===== src/rtl/bus_arbiter.sv =====
`default_nettype none
// ============================================================================
//  Module      : bus_arbiter
//  Description : Two-master arbiter for the single slave bus. Master 0 is
//                instruction fetch and master 1 is the load/store stage.
//                One transaction is in flight at a time. The arbiter returns
//                read data with a one-cycle ack, or with ack+err on timeout,
//                and raises a stall request toward the pipeline for each
//                master that is still waiting.
//                Optional macro ARB_RR_EN: round-robin arbitration when both
//                masters request. Without it, m1 has fixed priority.
//  Revision    : 1.0  initial release
// ============================================================================
module bus_arbiter #(
   parameter int TMO_CYCLES = 16   // legal range 1..255
) (
   input  logic        clk,
   input  logic        rst,
   // master 0 (instruction fetch)
   input  logic        m0_req_i,
   input  logic        m0_we_i,
   input  logic [31:0] m0_addr_i,
   input  logic [31:0] m0_wdata_i,
   input  logic [3:0]  m0_sel_i,
   output logic [31:0] m0_rdata_o,
   output logic        m0_ack_o,
   output logic        m0_err_o,
   // master 1 (load/store)
   input  logic        m1_req_i,
   input  logic        m1_we_i,
   input  logic [31:0] m1_addr_i,
   input  logic [31:0] m1_wdata_i,
   input  logic [3:0]  m1_sel_i,
   output logic [31:0] m1_rdata_o,
   output logic        m1_ack_o,
   output logic        m1_err_o,
   // slave bus
   output logic        s_req_o,
   output logic        s_we_o,
   output logic [31:0] s_addr_o,
   output logic [31:0] s_wdata_o,
   output logic [3:0]  s_sel_o,
   input  logic [31:0] s_rdata_i,
   input  logic        s_ack_i,
   // pipeline stall requests
   output logic        stallreq_if_o,
   output logic        stallreq_mem_o
);

   typedef enum logic [1:0] {
      S_IDLE = 2'd0,
      S_BUSY = 2'd1,
      S_RESP = 2'd2
   } state_t;

   // Counter value on the last BUSY cycle before the transfer is aborted.
   localparam logic [7:0] C_TMO_LAST = 8'(TMO_CYCLES - 1);

   state_t      r_state;
   logic        r_owner;
   logic        r_last_owner;
   logic [7:0]  r_cnt;
   logic        r_s_req;
   logic        r_s_we;
   logic [31:0] r_s_addr;
   logic [31:0] r_s_wdata;
   logic [3:0]  r_s_sel;
   logic [31:0] r_m0_rdata;
   logic [31:0] r_m1_rdata;
   logic        r_m0_ack;
   logic        r_m1_ack;
   logic        r_m0_err;
   logic        r_m1_err;

   logic        w_any_req;
   logic        w_grant;
   logic [31:0] w_cap_data;

   assign w_any_req  = m0_req_i | m1_req_i;
   // Writes return zero data to the master.
   assign w_cap_data = r_s_we ? 32'd0 : s_rdata_i;

`ifdef ARB_RR_EN
   // Round-robin: on contention, grant the master that did not own the bus last.
   always_comb begin
      w_grant = m1_req_i;
      if (m0_req_i && m1_req_i) begin
         w_grant = ~r_last_owner;
      end
   end
`else
   // Fixed priority: the data side (m1) wins whenever it requests.
   always_comb begin
      w_grant = m1_req_i;
   end

   // Last owner is still tracked so both builds share one state layout.
   logic w_unused_last_owner;
   assign w_unused_last_owner = r_last_owner;
`endif

   // Transaction sequencer: IDLE grants, BUSY waits for ack or timeout, RESP returns the pulse.
   always_ff @(posedge clk or posedge rst) begin
      if (rst) begin
         r_state      <= S_IDLE;
         r_owner      <= 1'b0;
         r_last_owner <= 1'b0;
         r_cnt        <= 8'd0;
         r_s_req      <= 1'b0;
         r_s_we       <= 1'b0;
         r_s_addr     <= 32'd0;
         r_s_wdata    <= 32'd0;
         r_s_sel      <= 4'd0;
         r_m0_rdata   <= 32'd0;
         r_m1_rdata   <= 32'd0;
         r_m0_ack     <= 1'b0;
         r_m1_ack     <= 1'b0;
         r_m0_err     <= 1'b0;
         r_m1_err     <= 1'b0;
      end else begin
         r_m0_ack <= 1'b0;
         r_m1_ack <= 1'b0;
         r_m0_err <= 1'b0;
         r_m1_err <= 1'b0;
         case (r_state)
            S_IDLE: begin
               if (w_any_req) begin
                  r_owner   <= w_grant;
                  r_s_we    <= w_grant ? m1_we_i    : m0_we_i;
                  r_s_addr  <= w_grant ? m1_addr_i  : m0_addr_i;
                  r_s_wdata <= w_grant ? m1_wdata_i : m0_wdata_i;
                  r_s_sel   <= w_grant ? m1_sel_i   : m0_sel_i;
                  r_s_req   <= 1'b1;
                  r_cnt     <= 8'd0;
                  r_state   <= S_BUSY;
               end
            end
            S_BUSY: begin
               if (s_ack_i) begin
                  // Ack has priority over a timeout landing on the same cycle.
                  if (r_owner) begin
                     r_m1_rdata <= w_cap_data;
                     r_m1_ack   <= 1'b1;
                  end else begin
                     r_m0_rdata <= w_cap_data;
                     r_m0_ack   <= 1'b1;
                  end
                  r_s_req <= 1'b0;
                  r_state <= S_RESP;
               end else if (r_cnt == C_TMO_LAST) begin
                  if (r_owner) begin
                     r_m1_rdata <= 32'd0;
                     r_m1_ack   <= 1'b1;
                     r_m1_err   <= 1'b1;
                  end else begin
                     r_m0_rdata <= 32'd0;
                     r_m0_ack   <= 1'b1;
                     r_m0_err   <= 1'b1;
                  end
                  r_s_req <= 1'b0;
                  r_state <= S_RESP;
               end else begin
                  r_cnt <= r_cnt + 8'd1;
               end
            end
            S_RESP: begin
               // Requests are ignored here so a still-high req is not re-granted early.
               r_last_owner <= r_owner;
               r_state      <= S_IDLE;
            end
            default: begin
               r_state <= S_IDLE;
            end
         endcase
      end
   end

   assign s_req_o        = r_s_req;
   assign s_we_o         = r_s_we;
   assign s_addr_o       = r_s_addr;
   assign s_wdata_o      = r_s_wdata;
   assign s_sel_o        = r_s_sel;
   assign m0_rdata_o     = r_m0_rdata;
   assign m1_rdata_o     = r_m1_rdata;
   assign m0_ack_o       = r_m0_ack;
   assign m1_ack_o       = r_m1_ack;
   assign m0_err_o       = r_m0_err;
   assign m1_err_o       = r_m1_err;
   assign stallreq_if_o  = m0_req_i & ~r_m0_ack;
   assign stallreq_mem_o = m1_req_i & ~r_m1_ack;

endmodule
`default_nettype wire


===== config.mk =====
export PLATFORM = asap7
export DESIGN_NAME = bus_arbiter
export DESIGN_NICKNAME = d
export VERILOG_FILES = /design/src/rtl/bus_arbiter.sv
export SDC_FILE = /design/constraint.sdc
export NUM_CORES = 1
export LEC_CHECK = 0
export ABC_AREA = 1
export BUFFER_PORTS_ARGS = -buffer_cell BUFx2_ASAP7_75t_R
export CORE_UTILIZATION = 45
export CORNER = TC
export DETAILED_ROUTE_END_ITERATION = 16
export GPL_TIMING_DRIVEN = 0
export PLACE_DENSITY = 0.73
export REMOVE_ABC_BUFFERS = 1
export SETUP_SLACK_MARGIN = 2.0
export SLEW_MARGIN = 20
export SYNTH_ARGS = -nofsm -noshare
export SYNTH_HDL_FRONTEND = slang
export SYNTH_SLANG_ARGS = --single-unit
export TNS_END_PERCENT = 20

===== constraint.sdc =====
# times in ps, capacitances in fF
create_clock -name clk -period 430 [get_ports clk]
set_clock_uncertainty 5 [all_clocks]
set_input_delay 0 -clock clk [delete_from_list [all_inputs] [get_ports clk]]
set_output_delay 0 -clock clk [all_outputs]
set_load 0.5 [all_outputs]

# Yosys cells after proc, flatten, opt, wreduce, memory -nomap -nowiden
# Cells that the tools add are included.
totals:
  out_inout_bits: 140
  reg_bits: 149
op_classes:
  n_eq_ne: 6
  bitwise: 6
  muxes: 37
  addsub: 1
  n_reduce_logical: 9
op_table:
  columns: ["op", "count"]
  rows:
  - ["32-bit 2-to-1 mux", 11]
  - ["8-bit 2-to-1 mux", 3]
  - ["1-bit 2-to-1 mux", 16]
  - ["8-bit one-hot mux with 2 select lines", 1]
  - ["3-bit AND reduction", 3]
  - ["8-bit by 1-bit adder with 8-bit output, second input constant", 1]
  - ["8-bit by 4-bit == test with 1-bit output, second input constant", 1]
  - ["2-bit 2-to-1 mux", 3]
  - ["2-bit != test, second input constant", 3]
  - ["4-bit 2-to-1 mux", 1]
  - ["2-bit one-hot mux with 2 select lines", 1]
  - ["2-bit AND reduction", 2]
  - ["4-bit AND reduction", 1]
  - ["2-bit nonzero test", 2]
  - ["3-bit != test, second input constant", 1]
  - ["1-bit inverter", 3]
  - ["1-bit AND", 2]
  - ["2-bit by 1-bit == test with 1-bit output, second input constant", 1]
  - ["2-bit logical NOT", 1]
  - ["1-bit one-hot mux with 2 select lines", 1]
  - ["1-bit OR", 1]

# Logic depth before layout (Yosys ltp)
# Gate-level depths: netlist (run 1).
depth:
  depth_word: 4
  mapped_depth: 9
  depth_no_buf: 7

# Worst setup path before layout (run 1)
# OpenSTA, ideal clock, no wires.
synth_timing:
  path_type: "reg-to-reg"
  startpoint: "register r_cnt[4]"
  endpoint: "register r_m1_rdata[10] (netlist: m1_rdata_o[10])"
  path_buffers: 2
  slack_ps: 161.4
  path_stages_with_launch: 10
  t_arrival_ps: 241.0
  cell_sequence: "DFFASRHQNx1 NAND2x1 NOR2x1 INVx1 OAI21x1 NAND2x1 BUFx6f BUFx6f OAI21x1 NAND2x1"
synth_between:
  elab_chain_cells: 3
synth_rtl:
  columns: ["element", "line_no", "source"]
  rows:
  - ["start: declaration", "62", "logic [7:0] r_cnt;"]
  - ["start signal: assignment", "163", "r_cnt <= r_cnt + 8'd1;"]
  - ["8-bit by 4-bit == test with 1-bit output", "150", "end else if (r_cnt == C_TMO_LAST) begin"]
  - ["2-bit nonzero test (no line)", null, null]
  - ["3-bit AND reduction (no line)", null, null]
  - ["end signal: assignment", "142", "r_m1_rdata <= w_cap_data;"]
  - ["end: declaration", "69", "logic [31:0] r_m1_rdata;"]
# No other way between the ends.
# A chain may end at the register's enable or synchronous reset.

# Worst setup path after layout (run 1)
layout_timing:
  startpoint: "register r_owner"
  endpoint: "register r_m0_rdata[27] (netlist: m0_rdata_o[27])"
layout_between:
  elab_chain_cells: 2
layout_rtl:
  columns: ["element", "line_no", "source"]
  rows:
  - ["start: declaration", "60", "logic r_owner;"]
  - ["start signal: assignment", "128", "r_owner <= w_grant;"]
  - ["1-bit inverter (no line)", null, null]
  - ["3-bit AND reduction (no line)", null, null]
  - ["end signal: assignment", "145", "r_m0_rdata <= w_cap_data;"]
  - ["end: declaration", "68", "logic [31:0] r_m0_rdata;"]
# No other way between the ends.

==> results of run 1 <==
==> worst min-delay path: cells and delay by family <==
family | cells | cell delay, ps
and+or+nand+nor | 1 | 18
buffers and inverters | 3 | 51
AOI/OAI and AO/OA | 2 | 37
==> metrics by stage <==
step                hold WS, ps  instance area, um2  util [%]  total power [mW]
finish                     3.63                 199      72.4              2.41
global placement           37.8                 153      55.5              1.66
CTS                       -44.9                 190      68.8              2.35
detailed placement         16.5                 162      58.8              1.81
floorplan                  10.3                 127         -              1.42
global route              0.172                 199      72.4              2.48
==> repair_timing <==
item                                   in CTS  in global routing
setup endpoints to repair                   0                  3
endpoints found under the hold margin     284                111
hold buffers                              308                135
resized for setup                           0                  1
==> logic make-up after synthesis <==
logic type,Yosys count,synth area share [%]
AND/OR/NAND/NOR,343,27.6
AO/OA/AOI/OAI,221,17.0
buffers and inverters,220,10.5
flip-flops,149,44.6
XOR/XNOR,2,0.253
other,1,0.0345
==> area by class of cell <==
type	count	area share, %
timing repair buffer	807	32.1
multi-input combinational	566	28.5
sequential	149	28.3
inverter	153	3.41
tie	149	3.27
clock buffer	24	2.35
tap	122	1.78
clock inverter	6	0.234
==> cells in the final DEF, fill, tap and decap left out, types with 5 or more instances in the layout <==
cell	instances
AND3x1	34
BUFx2	757
TIEHIx1	149
DFFASRHQNx1	149
OAI21x1	72
AO21x1	144
NAND3x1	64
NOR2x1	83
BUFx10	19
AND2x2	73
INVx1	149
NAND2x1	80
BUFx6f	43
INVx3	5
==> sequential cells by signal, summed over array words and instances, names as in the netlist <==
name / cells
s_we_o: 1
r_state: 2
m0_err_o: 1
m1_ack_o: 1
s_addr_o: 32
r_owner: 1
r_cnt: 8
s_sel_o: 4
s_wdata_o: 32
m0_rdata_o: 32
m1_err_o: 1
s_req_o: 1
m0_ack_o: 1
m1_rdata_o: 32
==> worst min-delay path by stage <==
stage,start,to,slack (ps),cells after the start
2_1_floorplan,m0_req_i,stallreq_if_o,10,1
3_3_place_gp,m0_addr_i[17],s_addr_o[17],38,3
3_5_place_dp,rst,s_wdata_o[14],16,2
4_1_cts,s_rdata_i[0],m1_rdata_o[0],-45,4
5_1_grt,s_rdata_i[17],m0_rdata_o[17],0.2,7
6_report,m1_wdata_i[3],s_wdata_o[3],4,6
==> routing by layer <==
layer | part of all wire, % | GRT usage (%) | routed length [um]
M2 | 31 | 25.2 | 1200
M4 | 17 | 7.57 | 647
M7 | 0 | 0 | 0
M5 | 3.1 | 2.89 | 118
M6 | 0 | 0 | 0
M3 | 49 | 23.7 | 1870
==> power by group <==
| part | switching [mW] | total [mW] | internal (mW) |
|---|---|---|---|
| Clock | 0.161 | 0.389 | 0.228 |
| Combinational | 0.659 | 1.31 | 0.651 |
| Sequential | 0.111 | 0.708 | 0.597 |
==> metrics.yaml, run 1 <==
outcome:
  status: "finished, final reports clean"
critical_path:
  rr_worst_depth: 10
  crit_required_ps: 488
  setup.worst_path.end_class: "flop"
  worstSetupPathDepth: 10
  crit_path_max_incr_delay_ps: 90
  path_cells: "BUFx6f, BUFx6f, BUFx6f, BUFx6f, BUFx6f, INVx4, BUFx24, BUFx24, OAI21x1, NAND2x1"
  cp_num_buf_inv: 8
  startpoint_type: "flop"
  r2r_start: "r_owner"
  path_delay_family: "buffers and inverters"
  r2r-end: "m0_rdata_o[27]"
  worst-setup-path-type: "flop to flop"
  crit_path_end: "m0_rdata_o[27]"
  slowest_stage: "DFFASRHQNx1"
  cp-startpoint: "r_owner"
  rrSetupSlack_ps: 25
  cpMostUsedCell: "BUFx6f"
  critPathMaxFanout: 28
  cp.arrival_ps: 463
synthesis:
  synth_common_cells: "INVx1, DFFASRHQNx1, AO21x1"
  syn_avg_cell_area_um2: 0.135
  post-synth-top-count-cell: "INVx1"
  syn_inst: 936
  yosysSeqAreaShare_pct: 44.6
  synthDistinctLibCells: 27
  syn_area_um2: 127
  yosys_most_used_dff: "DFFASRHQNx1"
  post-synth-top-area-cell: "DFFASRHQNx1"
  synth_top_area_share_pct: 44.6
  ys_ff_latch: 149
  synthArstFlopShare_pct: 100
  ys_warn_count: 1
  netlist_top_cells_area: "DFFASRHQNx1, AO21x1, NAND3x1"
timing:
  slew_viol_final: 0
  rsz0062_at_grt: "false"
  slew_headroom_pct: 24.4
  setup_tns_ps: 0
  worst_pin_slew_ps: 242
  final_hold_viol_count: 0
  fmax_mhz: 2470
  final.min_clock_period_ps: 405
  setup_slack_ps: 24.7
  post-route-period-util_pct: 94.3
  finalSetupViolations: 0
power_and_ir_drop:
  pwr_density_cell_nw_per_um2: 12100
  p_leak_nw: 151
  ir_drop_v: 0.00459
drt:
  vias: 12300
  post_drt_via_cell_ratio: 6.21
  final_antenna_net_count: 0
  finalWirelength_mm: 3.84
  first_pass_iters: 4
  drc_errors: 0
  wl_per_cell_um: 1.95
  drt-initial-drc-count: 201
cells_and_area:
  layout-drive-gt1-share_pct: 49.8
  fin_cells: 1976
  fillers: 1140
  register_area_um2: 56.5
  nets: 2018
  multi_input_area_um2: 56.9
  diodes: 0
  synthToLayoutAreaGrowth_pct: 57.5
clock_tree:
  root_buffer: "BUFx4"
  numCtsBuffers: 17
  cts.path.max_buffers: 2
  clock_sinks: 149
  cts_tree: "built"
  insertion_delay_ps: 84
  path_clk_slew_ps: 15
  cts_max_level: 4
  cts_setup_buffers: 0
floorplan:
  die_w_um: 18.8
  rows: 61
  die_area_um2: 352
  core_area_um2: 276
  num_io_pins: 315
  initial_core_util_pct: 45.9
  die_y_um: 18.8
global_routing:
  grt_overflow_total: 0
  grt_pass1_vias: 10900
  grt_first_pass_wirelength_mm: 5.40
  grt_max_degree: 73
  grtUsageTotal_pct: 12.0
flow_run:
  maxCapViolations: 0
placed_design:
  place_ws_ps: 23.7
  port_buffers: 314
  routabilityCongestion: 0.575
  post-dp-hpwl_mm: 2.36
  placed_cells: 1503
hold_path:
  hp-class: "primary input to flop"
Power figures use the tool's default switching activity.
==> run 2, diff against run 1 <==
CTS_CLUSTER_SIZE = 40   (was not set)
PLACE_DENSITY = 0.78   (was 0.73)
clock period = 410 ps   (was 430 ps; I/O delays follow)
==> metrics.yaml, run 2 (synthesized netlist as in run 1, its figures left out) <==
cells_and_area:
  diodes: 0  # unchanged
  utilization_pct: 72.4  # about the same
  final_common_cell: "BUFx2"
  fillers: 1013  # -11%
  synthToLayoutAreaGrowth_pct: 57.6  # about the same
  nets: 2021  # +0.15%
  layout-drive-gt1-share_pct: 49.9  # +0.14 points
  final_cell_mix: "BUFx2, INVx1, DFFASRHQNx1, TIEHIx1, AO21x1"
  multi_input_area_um2: 56.9  # unchanged
  register_area_um2: 56.5  # unchanged
  post-route-cell-area_um2: 200  # about the same
power_and_ir_drop:
  p_sw_mw: 1.00  # +7.8%
  pwr-share-comb_pct: 54.8  # +0.4 points
  swShare_pct: 40.0  # +1.3 points
  ir_drop_v: 0.00550  # +20%
  p_leak_nw: 150  # -0.29%
  p_int_mw: 1.51  # +2.0%
  clkPwrFrac_pct: 15.6  # -0.5 points
  power.share.sequential_pct: 29.6  # +0.2 points
  pwr_density_cell_nw_per_um2: 12600  # +4.2%
timing:
  rsz0062_at_grt: "false"
  setup_tns_ps: 0  # unchanged
  post-route-period-util_pct: 96.8  # +2.6 points
  worst_pin_slew_ps: 177  # -65.3 ps
  final_hold_viol_count: 0  # unchanged
  slew_viol_final: 0  # unchanged
  slew_headroom_pct: 44.8  # +20 points
  finalSetupViolations: 0  # unchanged
  final.min_clock_period_ps: 397  # -8.29 ps
  fmax_mhz: 2520  # +2.1%
  setup_slack_ps: 13.0  # -11.7 ps
placed_design:
  port_buffers: 314  # unchanged
  post-dp-hpwl_mm: 2.34  # -0.89%
  place_ws_ps: -71.2  # -94.9 ps
  routabilityCongestion: 0.582  # +1.3%
  placed_area_um2: 162  # -0.29%
global_routing:
  grt_pass1_vias: 11000  # +0.77%
  grtUsageTotal_pct: 12.2  # +0.19 points
  grt_overflow_total: 0  # unchanged
  grt_max_degree: 73  # unchanged
  grt_first_pass_wirelength_mm: 5.52  # +2.1%
clock_tree:
  cts.path.max_buffers: 2  # unchanged
  path_clk_slew_ps: 16  # +2 ps
  cts_tree: "built"
  root_buffer: "BUFx4"
  cts_max_level: 4  # unchanged
  numCtsBuffers: 17  # unchanged
  insertion_delay_ps: 84  # about the same
  clock_sinks: 149  # unchanged
critical_path:
  cp.arrival_ps: 455  # -9 ps
  cp_num_buf_inv: 8  # unchanged
  slowest_stage: "DFFASRHQNx1"
  critPathMaxFanout: 13  # -54%
  setup.worst_path.end_class: "flop"
  crit_required_ps: 468  # -21 ps
  startpoint_type: "flop"
  cpMostUsedCell: "BUFx6f"
  path_cells: "NAND2x1, NOR2x2, BUFx6f, BUFx6f, BUFx6f, BUFx6f, BUFx6f, BUFx6f, BUFx6f, BUFx6f, NOR2x1, AO21x1"
  path_delay_family: "buffers and inverters"
  crit_path_max_incr_delay_ps: 68  # -22 ps
  worst-setup-path-type: "flop to flop"
drt:
  drt-initial-drc-count: 251  # +25%
  first_pass_iters: 4  # unchanged
  wl_per_cell_um: 1.97  # +1.5%
  post_drt_via_cell_ratio: 6.24  # +0.52%
  finalWirelength_mm: 3.91  # +1.8%
  final_antenna_net_count: 0  # unchanged
  vias: 12400  # +0.77%
  drc_errors: 0  # unchanged
floorplan:
  rows: 61  # unchanged
  num_io_pins: 315  # unchanged
  die_w_um: 18.8  # unchanged
  die_y_um: 18.8  # unchanged
  core_area_um2: 276  # unchanged
  die_area_um2: 352  # unchanged
  initial_core_util_pct: 45.9  # unchanged
outcome:
  status: "finished, final reports clean"
flow_run:
  maxCapViolations: 0  # unchanged
hold_path:
  hp-class: "primary input to flop"
==> run 2: cell count changes in the layout (fill, tap and decap cells not counted), sizes merged <==
| cell | change |
|---|---|
| BUF | -2 |
| INV | +6 |
| CKINVDC | +1 |
==> run 2: final cells by class <==
cell class	instances	share of cell area [%]
clock buffer	19	1.86
clock inverter	13	0.709
inverter	153	3.41
multi-input combinational	566	28.5
sequential	149	28.3
tap	122	1.78
tie	149	3.27
timing repair buffer	810	32.2
==> run 2: what timing repair did <==
item | 4_1_cts | 5_1_grt
endpoints found under the setup margin | 7 | 12
gates resized for setup | 1 | 1
hold endpoints to repair | 257 | 103
pin swaps | 0 | 1
hold buffers | 308 | 133
setup buffers | 0 | 8
==> run 2: per-layer routing <==
layer  wire [um]  vias to the layer above  share of wire (%)  GRT usage (%)
M7             0                        -                  0              0
M6             2                        0              0.051              0
M5           114                        4                2.9           2.67
M4           648                      151                 17           7.06
M3          1920                     1139                 49           24.7
M2          1230                     6476                 31           25.7
M1             -                     4595                  -              -
==> run 2: through the flow <==
step           hold slack [ps]  total power, mW  instances
6_report                  3.06             2.51       1981
5_1_grt                 -0.342             2.58       1981
4_1_cts                  -46.0             2.42       1840
3_5_place_dp              16.6             1.88       1500
3_3_place_gp              37.8             1.83       1453
2_1_floorplan             10.3             1.46       1017
==> run 2: power groups by stage <==
stage	Clock (mW)	Combinational [mW]	Sequential, mW
2_1_floorplan	0	0.676	0.786
3_3_place_gp	0	0.978	0.852
3_5_place_dp	0	1.14	0.740
4_1_cts	0.393	1.30	0.734
5_1_grt	0.404	1.43	0.750
6_report	0.391	1.37	0.743
==> run 2: worst register-to-register path, stage delays in order, from the launching register on <==
cell	delay (ps)
DFFASRHQNx1	68
NAND2x1	30
NOR2x2	22
BUFx6f	25
BUFx6f	23
BUFx6f	25
BUFx6f	28
BUFx6f	32
BUFx6f	27
BUFx6f	28
BUFx6f	27
NOR2x1	13
AO21x1	21
==> run 2: worst paths after layout <==
kind | startpoint | end | slack [ps] | depth (start not counted)
hold reg to reg | m0_rdata_o[8] | m0_rdata_o[8] | 61 | 3
setup / recovery | r_state[0] | s_wdata_o[21] | 13 | 12
min in group asynchronous | rst | s_addr_o[15] | 8 | 7
max in group asynchronous | rst | m1_rdata_o[5] | 308 | 8
hold / removal | s_rdata_i[8] | m1_rdata_o[8] | 3 | 7
setup reg to reg | r_state[0] | s_wdata_o[21] | 13 | 12
